==> src/rtl/timer_bank.sv <==
// -----------------------------------------------------------------------------
// timer_bank
//
// Multi-channel millisecond timer. A single free-running prescaler produces a
// one-cycle tick every CLK_PER_TICK clocks. On each tick, every running channel
// increments its counter. Each channel has the following:
//   - a compare register with a sticky match flag
//   - optional auto-reload to zero on match
//   - optional one-shot mode, where the channel pauses itself on match
// The controller issues one command per cycle to a single channel. Counts are
// read back combinationally through a channel-select mux.
//
// Ports
//   clk          in   system clock, rising edge
//   reset_n      in   asynchronous active-low reset
//   cmd_en       in   command strobe, one command per asserted cycle
//   cmd_op       in   command opcode (NOP/PAUSE/CLEAR/SET_CMP/SET_MODE/ACK/LOAD)
//   cmd_ch       in   target channel of the command
//   cmd_data     in   command operand
//   rd_ch        in   channel whose count drives rd_count
//   rd_count     out  count of channel rd_ch (mux of registers)
//   match_flags  out  sticky per-channel compare-match flags
//   irq          out  OR of match_flags
//   tick         out  one-cycle pulse on each prescaler wrap
// -----------------------------------------------------------------------------
module timer_bank #(
   parameter int CH_W         = 2,
   parameter int COUNT_W      = 16,
   parameter int CLK_PER_TICK = 50000
) (
   input  logic                   clk,
   input  logic                   reset_n,
   input  logic                   cmd_en,
   input  logic [2:0]             cmd_op,
   input  logic [CH_W-1:0]        cmd_ch,
   input  logic [COUNT_W-1:0]     cmd_data,
   input  logic [CH_W-1:0]        rd_ch,
   output logic [COUNT_W-1:0]     rd_count,
   output logic [(2**CH_W)-1:0]   match_flags,
   output logic                   irq,
   output logic                   tick
);

   localparam int NUM_CH = 2**CH_W;

   // Prescaler is sized for the largest legal CLK_PER_TICK (2**24).
   localparam int              PRE_W    = 24;
   localparam logic [PRE_W-1:0] PRE_LAST = PRE_W'(CLK_PER_TICK - 1);

   localparam logic [2:0] OP_NOP      = 3'd0;
   localparam logic [2:0] OP_PAUSE    = 3'd1;
   localparam logic [2:0] OP_CLEAR    = 3'd2;
   localparam logic [2:0] OP_SET_CMP  = 3'd3;
   localparam logic [2:0] OP_SET_MODE = 3'd4;
   localparam logic [2:0] OP_ACK      = 3'd5;
   localparam logic [2:0] OP_LOAD     = 3'd6;

   // ---------------------------------------------------------------------------
   // State
   // ---------------------------------------------------------------------------
   logic [PRE_W-1:0]   prescaler;

   logic [COUNT_W-1:0] count      [NUM_CH];
   logic [COUNT_W-1:0] cmp        [NUM_CH];
   logic [NUM_CH-1:0]  paused;
   logic [NUM_CH-1:0]  autoreload;
   logic [NUM_CH-1:0]  oneshot;

   // ---------------------------------------------------------------------------
   // Next-state and helper signals
   // ---------------------------------------------------------------------------
   logic [COUNT_W-1:0] count_nxt  [NUM_CH];
   logic [COUNT_W-1:0] cmp_nxt    [NUM_CH];
   logic [COUNT_W-1:0] incr       [NUM_CH];
   logic [NUM_CH-1:0]  paused_nxt;
   logic [NUM_CH-1:0]  autoreload_nxt;
   logic [NUM_CH-1:0]  oneshot_nxt;
   logic [NUM_CH-1:0]  flags_nxt;
   logic [NUM_CH-1:0]  sel;
   logic [NUM_CH-1:0]  step;
   logic [NUM_CH-1:0]  overwrite;
   logic [NUM_CH-1:0]  hit;

   logic op_pause;
   logic op_clear;
   logic op_set_cmp;
   logic op_set_mode;
   logic op_ack;
   logic op_load;

   // Prescaler: counts 0..CLK_PER_TICK-1. tick is registered from the wrap
   // condition, so it is high during the cycle in which the prescaler reads 0.
   always_ff @(posedge clk or negedge reset_n) begin
      if (!reset_n) begin
         prescaler <= {PRE_W{1'b0}};
         tick      <= 1'b0;
      end else begin
         if (prescaler == PRE_LAST) begin
            prescaler <= {PRE_W{1'b0}};
         end else begin
            prescaler <= prescaler + 24'd1;
         end
         tick <= (prescaler == PRE_LAST);
      end
   end

   // Opcode decode into one-hot strobes. NOP and the reserved code 7 decode to
   // no action.
   always_comb begin
      op_pause    = 1'b0;
      op_clear    = 1'b0;
      op_set_cmp  = 1'b0;
      op_set_mode = 1'b0;
      op_ack      = 1'b0;
      op_load     = 1'b0;
      case (cmd_op)
         OP_NOP:      op_pause    = 1'b0;
         OP_PAUSE:    op_pause    = 1'b1;
         OP_CLEAR:    op_clear    = 1'b1;
         OP_SET_CMP:  op_set_cmp  = 1'b1;
         OP_SET_MODE: op_set_mode = 1'b1;
         OP_ACK:      op_ack      = 1'b1;
         OP_LOAD:     op_load     = 1'b1;
         default:     op_pause    = 1'b0;
      endcase
   end

   // Per-channel next state. Every decision reads only the current
   // registers, never the command's new values. This is why a PAUSE still
   // sees the old paused bit, and a SET_CMP still compares against the old cmp.
   always_comb begin
      for (int i = 0; i < NUM_CH; i++) begin
         sel[i]       = cmd_en && (cmd_ch == CH_W'(i));
         step[i]      = tick && !paused[i];
         incr[i]      = count[i] + COUNT_W'(1);
         // A CLEAR or LOAD replaces the increment, so no match is evaluated.
         overwrite[i] = sel[i] && (op_clear || op_load);
         hit[i]       = step[i] && !overwrite[i] && (incr[i] == cmp[i]);

         // Count: a command write takes priority over the tick increment.
         if (sel[i] && op_clear) begin
            count_nxt[i] = {COUNT_W{1'b0}};
         end else if (sel[i] && op_load) begin
            count_nxt[i] = cmd_data;
         end else if (step[i]) begin
            if (hit[i] && autoreload[i]) begin
               count_nxt[i] = {COUNT_W{1'b0}};
            end else begin
               count_nxt[i] = incr[i];
            end
         end else begin
            count_nxt[i] = count[i];
         end

         // Paused: an explicit PAUSE command overrides the one-shot
         // auto-pause.
         if (sel[i] && op_pause) begin
            paused_nxt[i] = cmd_data[0];
         end else if (hit[i] && oneshot[i]) begin
            paused_nxt[i] = 1'b1;
         end else begin
            paused_nxt[i] = paused[i];
         end

         if (sel[i] && op_set_cmp) begin
            cmp_nxt[i] = cmd_data;
         end else begin
            cmp_nxt[i] = cmp[i];
         end

         if (sel[i] && op_set_mode) begin
            autoreload_nxt[i] = cmd_data[0];
            oneshot_nxt[i]    = cmd_data[1];
         end else begin
            autoreload_nxt[i] = autoreload[i];
            oneshot_nxt[i]    = oneshot[i];
         end

         // Flag: a new match outranks an ACK in the same cycle, so no event
         // is lost.
         if (hit[i]) begin
            flags_nxt[i] = 1'b1;
         end else if (sel[i] && op_ack) begin
            flags_nxt[i] = 1'b0;
         end else begin
            flags_nxt[i] = match_flags[i];
         end
      end
   end

   // Channel registers.
   always_ff @(posedge clk or negedge reset_n) begin
      if (!reset_n) begin
         for (int i = 0; i < NUM_CH; i++) begin
            count[i] <= {COUNT_W{1'b0}};
            cmp[i]   <= {COUNT_W{1'b1}};
         end
         paused      <= {NUM_CH{1'b0}};
         autoreload  <= {NUM_CH{1'b0}};
         oneshot     <= {NUM_CH{1'b0}};
         match_flags <= {NUM_CH{1'b0}};
      end else begin
         for (int i = 0; i < NUM_CH; i++) begin
            count[i] <= count_nxt[i];
            cmp[i]   <= cmp_nxt[i];
         end
         paused      <= paused_nxt;
         autoreload  <= autoreload_nxt;
         oneshot     <= oneshot_nxt;
         match_flags <= flags_nxt;
      end
   end

   // Read-back mux and interrupt. Both are driven directly from registers,
   // so an asynchronous reset clears them immediately.
   assign rd_count = count[rd_ch];
   assign irq      = |match_flags;

endmodule

==> config.mk <==
export PLATFORM = asap7
export DESIGN_NAME = timer_bank
export DESIGN_NICKNAME = d
export VERILOG_FILES = /design/src/rtl/timer_bank.sv
export SDC_FILE = /design/constraint.sdc
export NUM_CORES = 1
export LEC_CHECK = 0
export BUFFER_PORTS_ARGS = -buffer_cell BUFx4_ASAP7_75t_R
export CAP_MARGIN = 25
export CORE_MARGIN = 1
export CORE_UTILIZATION = 31
export CORNER = BC
export DETAILED_ROUTE_END_ITERATION = 10
export HOLD_SLACK_MARGIN = 3.0
export PLACE_DENSITY_LB_ADDON = 0.08
export SYNTH_ARGS = -nofsm -noshare
export SYNTH_HDL_FRONTEND = slang
export SYNTH_SLANG_ARGS = --single-unit
==> constraint.sdc <==
# times in ps, capacitances in fF
create_clock -name clk -period 375 [get_ports clk]
set_input_delay 0 -clock clk [delete_from_list [all_inputs] [get_ports clk]]
set_output_delay 0 -clock clk [all_outputs]
set_load 0.5 [all_outputs]
# After elaboration in Yosys (flattened, before gate mapping)
# Index checks and enable logic that the tools add are counted.
dict set report op_classes {
  n_div 0
  mul 0
  order_cmp 1
  n_reduce_logical 75
  shift 0
  n_eq_ne 14
  addsub 5
  n_bitwise 1
  mux 42
}
# cell count
set ops {}
lappend ops {{2-to-1 mux 16 bit} 18}
lappend ops {{adder 16 x 1 -> 16 bit (second input constant)} 4}
lappend ops {{== test 16 bit} 4}
lappend ops {{logical AND 1 bit} 52}
lappend ops {{binary-select mux 16 bit (select 2 bit)} 1}
lappend ops {{adder 24 x 1 -> 24 bit (second input constant)} 1}
lappend ops {{== test 24 x 16 -> 1 bit (second input constant)} 1}
lappend ops {{2-to-1 mux 24 bit} 1}
lappend ops {{2-to-1 mux 1 bit} 22}
lappend ops {{nonzero test 2 bit} 8}
lappend ops {{nonzero test 3 bit} 4}
lappend ops {{== test 3 bit (second input constant)} 3}
lappend ops {{zero test 1 bit} 8}
lappend ops {{== test 3 x 2 -> 1 bit (second input constant)} 2}
lappend ops {{== test 2 bit (second input constant)} 2}
lappend ops {{OR reduction 4 bit} 1}
lappend ops {{== test 3 x 1 -> 1 bit (second input constant)} 1}
lappend ops {{greater-or-equal comparator 3 bit (second input constant)} 1}
lappend ops {{NOT 2 -> 3 bit} 1}
lappend ops {{== test 2 x 1 -> 1 bit (second input constant)} 1}
lappend ops {{zero test 2 bit} 1}
lappend ops {{logical OR 1 bit} 1}
dict set report word_totals {
  ramBits 0
  inputBits 26
  out_inout_bits 22
  reg_bits 169
  wordCells 164
  romBits 0
  memories 0
  latchBits 0
}

# Longest topological paths before layout
# Gate-level depths: netlist of the first run.
dict set report logic_depth {
  depth_word 12
  mapped_depth 12
  ltp_nobuf 8
}

# Worst setup path before layout of the first run
# OpenSTA, ideal clock, no wires.
dict set report synth_path {
  path_kind {reg-to-reg}
  start {register prescaler[0]}
  end {register prescaler[23]}
  synth_period_minus_slack_ps 350.1
  arrival_ps 335.4
  setup_time_ps 14.7
  stages_incl_launch_ff 9
  setup_slack_ps 24.9
  cell_sequence {DFFASRHQNx1 OR4x1 OR5x1 OR4x1 OR4x1 OR3x1 OR5x1 OR4x1 XOR2x2}
}
dict set report synth_between {
  elab_chain_len 2
  word_cells_on_any_way 3
}
# item line
set synth_lines {}
lappend synth_lines {{start, declared} 61} ;# logic [PRE_W-1:0] prescaler;
lappend synth_lines {{start signal, assigned} 95} ;# prescaler <= {PRE_W{1'b0}};
lappend synth_lines {{start signal, assigned} 99} ;# prescaler <= {PRE_W{1'b0}};
lappend synth_lines {{start signal, assigned} 101} ;# prescaler <= prescaler + 24'd1;
lappend synth_lines {{adder 24 x 1 -> 24 bit or == test 24 x 16 -> 1 bit (tied branches)} {101, 98}}
lappend synth_lines {{2-to-1 mux 24 bit (*)} 98} ;# if (prescaler == PRE_LAST) begin
# Every way passes the cells marked *; elsewhere a longest branch is shown, timed or not.
# A chain may end at the register's enable or synchronous reset.

# Final worst setup path of the first run
dict set report layout_path {
  start {register prescaler[1]}
  end {register prescaler[23]}
}
# Same word-level chain as after synthesis.

==> results.tsv, run 1 <==
stage	metric	value	unit
worst_setup_path	crit_required	425	ps
timing	worst-slew-pin-transition	229	ps
floorplan	rows	88	
timing	hold_viol	0	
clock_tree	clk_path_buf_depth	2	
clock_tree	clkLatencyLatePin	67	ps
yosys	yosysTopAreaCellShare	36.3	%
power	p_leak	111	nW
worst_setup_path	critPathTopFamily	simple AND/OR/NAND/NOR gates	
clock_tree	tritoncts	built	
clock_tree	cts_buffers	17	
grt	first_global_vias	12100	
worst_setup_path	start_kind	register	
timing	slew-limit-headroom	28.5	%
yosys	yosysUniqueCellTypes	35	
clock_tree	clock-sinks	169	
routing	routedWlPerCell	2.98	µm
worst_setup_path	critical_path.max_stage_delay	53	ps
place	hpwlAfterDp	3680	µm
clock_tree	clk_pin_slew	17	ps
worst_setup_path	cp_cell_sequence	OR4x1 -> OR5x1 -> OR4x1 -> OR4x1 -> OR3x1 -> OR5x1 -> OR4x1 -> XOR2x2	
routing	wirelength	5310	µm
yosys	yosys_warnings	1	
timing	setup-violations-final	0	
cells_and_area	n_fill_cell	2797	
cells_and_area	syn_to_final_growth	16.0	%
timing	fin_skew	10.4	ps
power	pwr-share-clk	30.5	%
timing	rsz0062_at_grt	false	
routing	dr.pass1.iters	4	
timing	drv_slew	0	
worst_setup_path	critPathKind	register to register	
grt	overflow	0	
status	outcome	complete, no violations	
worst_setup_path	crit_fanout	5	
yosys	syn_area_per_cell	0.133	µm²
floorplan	floorplan.die_area	668	µm²
timing	finalCritPeriodShare	95.0	%
routing	drcViolationCount	0	
cells_and_area	final_cell_mix	DFFASRHQNx1 (169), TIEHIx1 (169), AO21x1 (167), NOR2x1 (128), INVx1 (115)	
routing	postRouteAntennaNets	0	
power	combPwrFrac	36.4	%
power	switching_share	35.5	%
cells_and_area	nets	1618	
cells_and_area	antenna_cells	0	
floorplan	coreArea	566	µm²
routing	num_vias	14100	
yosys	syn_inst	1325	
routing	routed_via_density	7.91	
power	p_int	1.69	mW
worst_setup_path	cpMostUsedCell	OR4x1	
power	power_density	12800	nW/µm²
yosys	synth_top_cell_by_area	DFFASRHQNx1	
power	seqPwrFrac	33.1	%
yosys	synth_area	176	µm²
place	gp_congestion	0.583	
yosys	synth_seq_area_share	36.3	%
floorplan	initial_core_util	31.2	%
clock_tree	cts_max_level	4	
floorplan	dieHeight	25.8	µm
routing	dr.first_iter.drc_count	366	
grt	grt_start_max_net_pins	65	
hold_path	min_path_type	input port to register	
worst_setup_path	critPathArrivalTime	406	ps
worst_setup_path	cp-end-kind	register	
timing	min_period	356	ps
floorplan	io_pins	48	
flow_run	maxCapViolCount	0	
floorplan	fp.dieW	25.8	µm
cells_and_area	drive_above_1_share	27.3	%
worst_setup_path	cpMaxStageDelayCell	DFFASRHQNx1	
power	ir_worst_vdd	4720	µV
yosys	synth_seq_cells	169	
power	p_switching	0.930	mW
place	io_buffers	47	
grt	grt.total_usage	9.50	%
power	fin_total_pwr	2.62	mW
timing	setup_tns	0	ps
grt	grt_pass1_wl	7610	µm
worst_setup_path	worst-path-buf-inv	0	
timing	fmax	2.81	GHz
clock_tree	root_buffer	BUFx8	
yosys	yosys-top-cells-area	DFFASRHQNx1 (36%), AO21x1 (8.3%), NOR2x1 (6.4%)	
clock_tree	postCtsResizedCells	0	
==> cells by family after synthesis <==
logic type             share of synthesized area [%]
AND/OR/NAND/NOR                                 27.2
AO/OA/AOI/OAI                                   19.8
buffers and inverters                           6.54
flip-flops                                      36.3
XOR/XNOR                                        10.1
other                                         0.0248
==> tightest hold or removal path, stage by stage <==
cell	delay (ps)
BUFx2	10
BUFx2	12
BUFx4	17
BUFx2	22
AO21x1	20
==> power groups by stage <==
| stage | Combinational (mW) | Clock (mW) | Sequential (mW) |
|---|---|---|---|
| detailed placement | 0.916 | 0 | 0.877 |
| CTS | 0.951 | 0.815 | 0.867 |
| global placement | 0.916 | 0 | 0.877 |
| global route | 0.994 | 0.837 | 0.876 |
| finish | 0.954 | 0.799 | 0.866 |
| floorplan | 0.805 | 0 | 0.827 |
==> stage by stage <==
| step | cell area [µm²] | setup slack, ps | utilization [%] | hold WS, ps | instances |
|---|---|---|---|---|---|
| floorplan | 184 | 24.9 | - | -25.8 | 1493 |
| global placement | 190 | 29.0 | 33.6 | 17.7 | 1667 |
| detailed placement | 190 | 24.9 | 33.6 | 17.8 | 1667 |
| CTS | 204 | 22.5 | 36.1 | 3.02 | 1780 |
| global route | 205 | 11.3 | 36.1 | 4.48 | 1781 |
| finish | 205 | 18.7 | 36.1 | 6.15 | 1781 |
==> worst paths after layout <==
path	from	to	slack, ps	cells past startpoint
min in group asynchronous	reset_n	count[54]$_DFFE_PN0P_	17	6
max	prescaler[1]$_DFF_PN0_	prescaler[23]$_DFF_PN0_	19	8
min reg2reg	prescaler[0]$_DFF_PN0_	prescaler[0]$_DFF_PN0_	47	1
min	cmd_data[13]	cmp[61]$_DFFE_PN1P_	6	5
max reg2reg	prescaler[1]$_DFF_PN0_	prescaler[23]$_DFF_PN0_	19	8
max in group asynchronous	reset_n	cmp[29]$_DFFE_PN1P_	222	7
==> sequential cells by signal (all words and copies together), names as in the netlist <==
| signal | cells |
|---|---|
| autoreload | 4 |
| cmp | 64 |
| count | 64 |
| match_flags | 4 |
| oneshot | 4 |
| paused | 4 |
| prescaler | 24 |
| tick | 1 |
==> Yosys cell counts, drive strengths merged <==
library cell,number
AO211,3
AND3,70
OR3,60
AND4,20
OR5,31
NAND2,72
OA22,1
NOR3,9
TIEHI,1
XNOR2,69
DFFASRHQN,169
AND5,15
AOI22,5
OA31,1
OAI21,22
XOR2,42
AO222,3
BUF,86
AND2,39
INV,115
AOI21,9
AOI211,2
AO22,3
OA21,26
OR2,28
OA211,31
AO32,39
OR4,35
NAND3,5
AO221,19
AO21,167
NOR2,128
==> per-layer routing <==
layer | GRT usage (%) | up-vias | wire [µm]
M7 | 0 | - | 0
M6 | 0 | 0 | 0
M5 | 1.56 | 0 | 64
M4 | 2.56 | 62 | 382
M3 | 18.6 | 724 | 2540
M2 | 23.6 | 8261 | 2320
M1 | - | 5039 | -
==> what timing repair did <==
item,in CTS,in global routing
hold endpoints to repair,202,5
hold buffers,81,1
setup buffers,0,0
==> final cells by class <==
type,instances,area [µm²],area share [%]
Multi-Input combinational cell,954,101,49.2
Inverter,115,5.03,2.46
Tie cell,169,7.39,3.61
Tap cell,176,5.13,2.51
Sequential cell,169,64.1,31.3
Clock inverter,14,2.80,1.37
Clock buffer,18,5.38,2.63
Timing Repair Buffer,166,14.1,6.88
No activity file was read; power rests on OpenSTA's default activity.
==> run 2: changes to the inputs <==
CAP_MARGIN = 10   (was 25)
CELL_PAD_IN_SITES_DETAIL_PLACEMENT = 1   (was not set)
CELL_PAD_IN_SITES_GLOBAL_PLACEMENT = 2   (was not set)
CTS_BUF_LIST = BUFx8_ASAP7_75t_R BUFx16f_ASAP7_75t_R   (was not set)
==> run 2 against run 1 <==
Compared with the run above:
- count of clock-buffer cells in the layout is 1 lower
- cell count is essentially flat
- register-to-register slack gained 9 ps
- clock skew shrank 4.1 ps
- flip-flop and latch count did not move
- critical path depth unchanged
- largest cell class unchanged
- first-iteration DRC count decreased by 26%
==> results.tsv, run 2 (synthesized netlist as in run 1, its figures left out) <==
stage	metric	value	unit	change
hold_path	hold_depth	5		unchanged
power	ir_worst_vdd	4110	µV	was 4720 µV
floorplan	fp.dieW	25.8	µm	unchanged
timing	worst_slack	28.1	ps	was 18.7 ps
place	io_buffers	47		unchanged
routing	drcViolationCount	0		unchanged
worst_setup_path	crit_fanout	7		was 5
worst_setup_path	critical_path.max_stage_delay	57	ps	was 53 ps
clock_tree	clkLatencyLatePin	64	ps	was 67 ps
timing	slew-limit-headroom	40.1	%	was 28.5%
routing	wirelength	5600	µm	was 5310 µm
power	power_density	12800	nW/µm²	about the same
timing	fin_skew	6.28	ps	was 10.4 ps
worst_setup_path	r2r_cells	8		unchanged
floorplan	initial_core_util	31.2	%	unchanged
grt	overflow	0		unchanged
cells_and_area	fin_util	36.1	%	about the same
floorplan	floorplan.die_area	668	µm²	unchanged
worst_setup_path	r2r_end	count[7]$_DFFE_PN0P_		was prescaler[23]$_DFF_PN0_
routing	routed_via_density	7.88		was 7.91
routing	dr.first_iter.drc_count	271		was 366
power	fin_total_pwr	2.62	mW	about the same
status	outcome	complete, no violations		unchanged
routing	routedWlPerCell	3.14	µm	was 2.98 µm
worst_setup_path	critPathArrivalTime	403	ps	was 406 ps
worst_setup_path	start_kind	register		unchanged
cells_and_area	reg_top3	cmp: 64 flops, count: 64 flops, prescaler: 24 flops		unchanged
hold_path	hp-start	cmd_data[13]		unchanged
worst_setup_path	r2r_slack	28	ps	was 19 ps
grt	grt_pass1_wl	8070	µm	was 7610 µm
cells_and_area	nets	1619		was 1618
worst_setup_path	worst-path-buf-inv	0		unchanged
routing	postRouteAntennaNets	0		unchanged
cells_and_area	regArea	64.1	µm²	unchanged
place	hpwlAfterDp	3890	µm	was 3680 µm
worst_setup_path	crit_required	431	ps	was 425 ps
timing	setup_tns	0	ps	unchanged
cells_and_area	syn_to_final_growth	15.9	%	was 16.0%
timing	min_period	347	ps	was 356 ps
grt	gr-max-usage-layer	M2		unchanged
clock_tree	root_buffer	BUFx8		unchanged
clock_tree	clk_pin_slew	12	ps	was 17 ps
cells_and_area	n_fill_cell	3387		was 2797
worst_setup_path	r2r_start	count[4]$_DFFE_PN0P_		was prescaler[1]$_DFF_PN0_
floorplan	rows	88		unchanged
timing	hold_slack	7.84	ps	was 6.15 ps
place	gp_congestion	0.565		was 0.583
clock_tree	postCtsResizedCells	0		unchanged
timing	fmax	2.88	GHz	was 2.81 GHz
routing	dr.pass1.iters	4		unchanged
floorplan	coreArea	566	µm²	unchanged
grt	grt_use_m2	26.3	%	was 23.6%
hold_path	min_path_type	input port to register		unchanged
worst_setup_path	critPathKind	register to register		unchanged
routing	num_vias	14000		was 14100
worst_setup_path	cp_cell_sequence	OR3x1 -> OR3x1 -> OR4x1 -> XNOR2x2 -> OR5x1 -> OR5x1 -> OA211x2 -> AO221x1		was OR4x1 -> OR5x1 -> OR4x1 -> OR4x1 -> OR3x1 -> OR5x1 -> OR4x1 -> XOR2x2
clock_tree	cts_buffers	17		unchanged
timing	drv_slew	0		unchanged
floorplan	io_pins	48		unchanged
cells_and_area	antenna_cells	0		unchanged
worst_setup_path	cpMaxStageDelayCell	DFFASRHQNx1		unchanged
grt	use_m3	19.4	%	was 18.6%
worst_setup_path	cp-end-kind	register		unchanged
clock_tree	cts_max_level	4		unchanged
timing	worst-slew-pin-transition	192	ps	was 229 ps
cells_and_area	multi_input_area	101	µm²	unchanged
worst_setup_path	critPathTopFamily	simple AND/OR/NAND/NOR gates		unchanged
grt	grt.total_usage	10.1	%	was 9.50%
grt	grt_use_m4	2.26	%	was 2.56%
timing	rsz0062_at_grt	false		unchanged
floorplan	dieHeight	25.8	µm	unchanged
grt	grt_start_max_net_pins	65		unchanged
timing	setup-violations-final	0		unchanged
timing	finalCritPeriodShare	92.5	%	was 95.0%
power	p_leak	112	nW	was 111 nW
cells_and_area	final_cell_mix	DFFASRHQNx1 (169), TIEHIx1 (169), AO21x1 (167), NOR2x1 (128), INVx1 (115)		unchanged
place	place_ws	33.7	ps	was 24.9 ps
clock_tree	clock-sinks	169		unchanged
hold_path	holdPathEnd	cmp[61]$_DFFE_PN1P_		unchanged
clock_tree	tritoncts	built		unchanged
timing	hold_viol	0		unchanged
grt	first_global_vias	12400		was 12100
clock_tree	clk_path_buf_depth	2		unchanged
flow_run	maxCapViolCount	0		unchanged
cells_and_area	drive_above_1_share	27.3	%	about the same
==> run 2: cell type report <==
type	instances	area share, %
multi-input combinational	954	49.3
sequential	169	31.4
timing repair buffer	167	6.99
tie	169	3.62
clock buffer	17	2.60
tap	176	2.51
inverter	115	2.46
clock inverter	15	1.18
==> run 2: worst max path at each step <==
stage	start	endpoint	slack, ps	depth (start not counted)
4_1_cts	prescaler[0]$_DFF_PN0_	prescaler[23]$_DFF_PN0_	29	8
5_1_grt	count[4]$_DFFE_PN0P_	count[7]$_DFFE_PN0P_	19	8
2_1_floorplan	prescaler[0]$_DFF_PN0_	prescaler[23]$_DFF_PN0_	25	8
3_3_place_gp	prescaler[0]$_DFF_PN0_	prescaler[23]$_DFF_PN0_	35	8
3_5_place_dp	prescaler[0]$_DFF_PN0_	prescaler[23]$_DFF_PN0_	34	8
6_report	count[4]$_DFFE_PN0P_	count[7]$_DFFE_PN0P_	28	8
==> run 2: worst min-delay path, stage by stage <==
cell and delay (ps):
BUFx2 10, BUFx2 12, BUFx4 17, BUFx2 22, AO21x1 20
==> run 2: timing repair <==
item	CTS	global route
setup buffers	0	0
endpoints found under the setup margin	0	0
hold endpoints to repair	207	0
hold buffers	82	0
==> run 2: through the flow <==
stage | cells | area, µm²
2_1_floorplan | 1493 | 184
3_3_place_gp | 1668 | 191
3_5_place_dp | 1668 | 191
4_1_cts | 1782 | 204
5_1_grt | 1782 | 204
6_report | 1782 | 204
==> run 2: routing by layer <==
layer / wire length [µm] / vias to the layer above / part of all wire (%)
M5: 67 / 0 / 1.2
M4: 354 / 65 / 6.3
M2: 2530 / 8321 / 45
M1: - / 5042 / -
M6: 0 / 0 / 0
M3: 2650 / 612 / 47
M7: 0 / - / 0
==> run 2: power breakdown <==
group	switching (mW)	internal, mW	total [mW]
Clock	0.358	0.441	0.799
Combinational	0.420	0.540	0.961
Sequential	0.156	0.706	0.863
==> run 3: changes to the inputs <==
REMOVE_ABC_BUFFERS = 1   (was not set)
SKIP_LAST_GASP = 1   (was not set)
==> run 3 against run 2 <==
Compared with the run above:
- via count increased by 0.55%
- count of clock-buffer cells in the layout grew 1
- core utilization increased by 0.080 points
- sequential power is 0.7% higher
- worst setup slack lost 2.8 ps
- flip-flop and latch count is the same
- wire length grew 1.3%
- largest power group unchanged
- highest routed layer unchanged
==> results.tsv, run 3 (synthesized netlist as in run 1, its figures left out) <==
stage	metric	value	unit	change
cells_and_area	nets	1619		unchanged
timing	fin_skew	9.78	ps	was 6.28 ps
clock_tree	postCtsResizedCells	0		unchanged
cells_and_area	fin_util	36.2	%	was 36.1%
place	io_buffers	47		unchanged
power	p_int	1.70	mW	was 1.69 mW
floorplan	floorplan.die_area	668	µm²	unchanged
routing	routedWlPerCell	3.18	µm	was 3.14 µm
hold_path	min_path_type	input port to register		unchanged
worst_setup_path	critPathTopFamily	simple AND/OR/NAND/NOR gates		unchanged
floorplan	dieHeight	25.8	µm	unchanged
worst_setup_path	critPathKind	register to register		unchanged
power	ir_worst_vdd	4190	µV	was 4110 µV
routing	postRouteAntennaNets	0		unchanged
grt	grt_pass1_wl	8170	µm	was 8070 µm
worst_setup_path	critical_path.max_stage_delay	55	ps	was 57 ps
worst_setup_path	cp_cell_sequence	OR4x1 -> OR5x1 -> OR4x1 -> OR4x1 -> OR3x1 -> OR5x1 -> OR4x1 -> XOR2x2		was OR3x1 -> OR3x1 -> OR4x1 -> XNOR2x2 -> OR5x1 -> OR5x1 -> OA211x2 -> AO221x1
worst_setup_path	crit_required	424	ps	was 431 ps
status	outcome	complete, no violations		unchanged
timing	worst-slew-pin-transition	183	ps	was 192 ps
floorplan	io_pins	48		unchanged
worst_setup_path	critPathArrivalTime	399	ps	was 403 ps
place	hpwlAfterDp	3940	µm	was 3890 µm
cells_and_area	drive_above_1_share	27.3	%	unchanged
power	combPwrFrac	36.3	%	was 36.6%
worst_setup_path	r2r_start	prescaler[0]$_DFF_PN0_		was count[4]$_DFFE_PN0P_
timing	min_period	350	ps	was 347 ps
cells_and_area	final_cell_mix	DFFASRHQNx1 (169), TIEHIx1 (169), AO21x1 (167), NOR2x1 (128), INVx1 (115)		unchanged
place	gp_congestion	0.568		was 0.565
grt	grt_start_max_net_pins	65		unchanged
routing	dr.pass1.iters	4		unchanged
cells_and_area	syn_to_final_growth	16.1	%	was 15.9%
clock_tree	clock-sinks	169		unchanged
grt	first_global_vias	12600		was 12400
worst_setup_path	cp-end-kind	register		unchanged
timing	drv_slew	0		unchanged
worst_setup_path	cpMaxStageDelayCell	DFFASRHQNx1		unchanged
worst_setup_path	start_kind	register		unchanged
floorplan	rows	88		unchanged
clock_tree	root_buffer	BUFx8		unchanged
timing	setup_tns	0	ps	unchanged
timing	setup-violations-final	0		unchanged
floorplan	fp.dieW	25.8	µm	unchanged
cells_and_area	antenna_cells	0		unchanged
cells_and_area	reg_top3	cmp: 64 flops, count: 64 flops, prescaler: 24 flops		unchanged
hold_path	hp-start	cmd_data[13]		unchanged
timing	rsz0062_at_grt	false		unchanged
grt	overflow	0		unchanged
worst_setup_path	worst-path-buf-inv	0		unchanged
clock_tree	cts_buffers	17		unchanged
power	seqPwrFrac	33.0	%	was 32.9%
clock_tree	tritoncts	built		unchanged
timing	hold_viol	0		unchanged
routing	drcViolationCount	0		unchanged
worst_setup_path	crit_fanout	5		was 7
timing	slew-limit-headroom	42.8	%	was 40.1%
worst_setup_path	cpMostUsedCell	OR4x1		
routing	num_vias	14100		was 14000
power	switching_share	35.5	%	was 35.6%
routing	dr.first_iter.drc_count	403		was 271
power	pwr-share-clk	30.7	%	was 30.5%
floorplan	coreArea	566	µm²	unchanged
grt	grt.total_usage	10.2	%	was 10.1%
clock_tree	clkLatencyLatePin	66	ps	was 64 ps
power	power_density	12900	nW/µm²	was 12800 nW/µm²
clock_tree	clk_path_buf_depth	2		unchanged
timing	finalCritPeriodShare	93.3	%	was 92.5%
power	p_leak	111	nW	was 112 nW
routing	routed_via_density	7.92		was 7.88
timing	fmax	2.86	GHz	was 2.88 GHz
routing	wirelength	5670	µm	was 5600 µm
flow_run	maxCapViolCount	0		unchanged
cells_and_area	n_fill_cell	3313		was 3387
clock_tree	cts_max_level	4		unchanged
worst_setup_path	crit_start	prescaler[0]$_DFF_PN0_		was count[4]$_DFFE_PN0P_
power	p_switching	0.935	mW	about the same
clock_tree	clk_pin_slew	12	ps	about the same
floorplan	initial_core_util	31.2	%	unchanged
run 3: cell count changes in the layout (fill, tap and decap cells not counted):
cell and change:
BUFx3 -2, CKINVDCx5p33 +3, BUFx2 +2, INVx3 -1, INVx5 -2, BUFx8 +1
CKINVDCx6p67 -2, CKINVDCx8 +1
run 3: repair_timing:
action | CTS | global route
hold buffers | 84 | 0
endpoints found under the hold margin | 235 | 0
setup endpoints to repair | 0 | 0
setup buffers | 0 | 0
run 3: per-layer routing:
metal | wire length [µm] | track usage (%) | up-vias
M6 | 0 | 0 | 0
M1 | - | - | 5039
M3 | 2790 | 20.7 | 559
M5 | 73 | 1.71 | 0
M7 | 0 | 0 | -
M4 | 304 | 1.75 | 57
M2 | 2500 | 25.5 | 8462
run 3: tightest hold or removal path, stage by stage:
cell    delay (ps)
BUFx2           10
BUFx2           12
BUFx4           17
BUFx2           24
AO21x1          21
run 3: final cells by class:
type	instances	area [µm²]	share of cell area [%]
Clock buffer	18	5.48	2.68
Sequential cell	169	64.1	31.3
Tie cell	169	7.39	3.61
Timing Repair Buffer	167	14.2	6.96
Multi-Input combinational cell	954	101	49.2
Clock inverter	14	2.73	1.33
Inverter	115	5.03	2.46
Tap cell	176	5.13	2.51
run 3: path summary, 6_finish.rpt:
kind / cells past startpoint / slack (ps) / endpoint
setup / recovery: 8 / 25 / prescaler[23]$_DFF_PN0_
hold / removal: 5 / 8 / cmp[13]$_DFFE_PN1P_
setup reg to reg: 8 / 25 / prescaler[23]$_DFF_PN0_
hold reg to reg: 0 / 43 / prescaler[0]$_DFF_PN0_
max in group asynchronous: 6 / 234 / cmp[46]$_DFFE_PN1P_
min in group asynchronous: 5 / 10 / count[52]$_DFFE_PN0P_
run 3: power by group through the flow:
stage               clock network [mW]  registers, mW  logic, mW
global placement                     0          0.881      0.919
CTS                              0.822          0.870      0.955
floorplan                            0          0.876      0.717
detailed placement                   0          0.881      0.920
finish                           0.808          0.869      0.955
global route                     0.845          0.880      0.997
run 3: metrics by stage:
stage,cell area [µm²],power [mW],hold WS [ps],setup slack [ps],std cells
after floorplan,177,1.59,-25.8,20.4,1407
after global placement,190,1.80,18.6,31.1,1666
after detailed placement,190,1.80,17.2,30.0,1666
after CTS,205,2.65,3.45,28.3,1782
after global routing,205,2.72,6.88,18.3,1782
final,205,2.63,8.01,25.2,1782
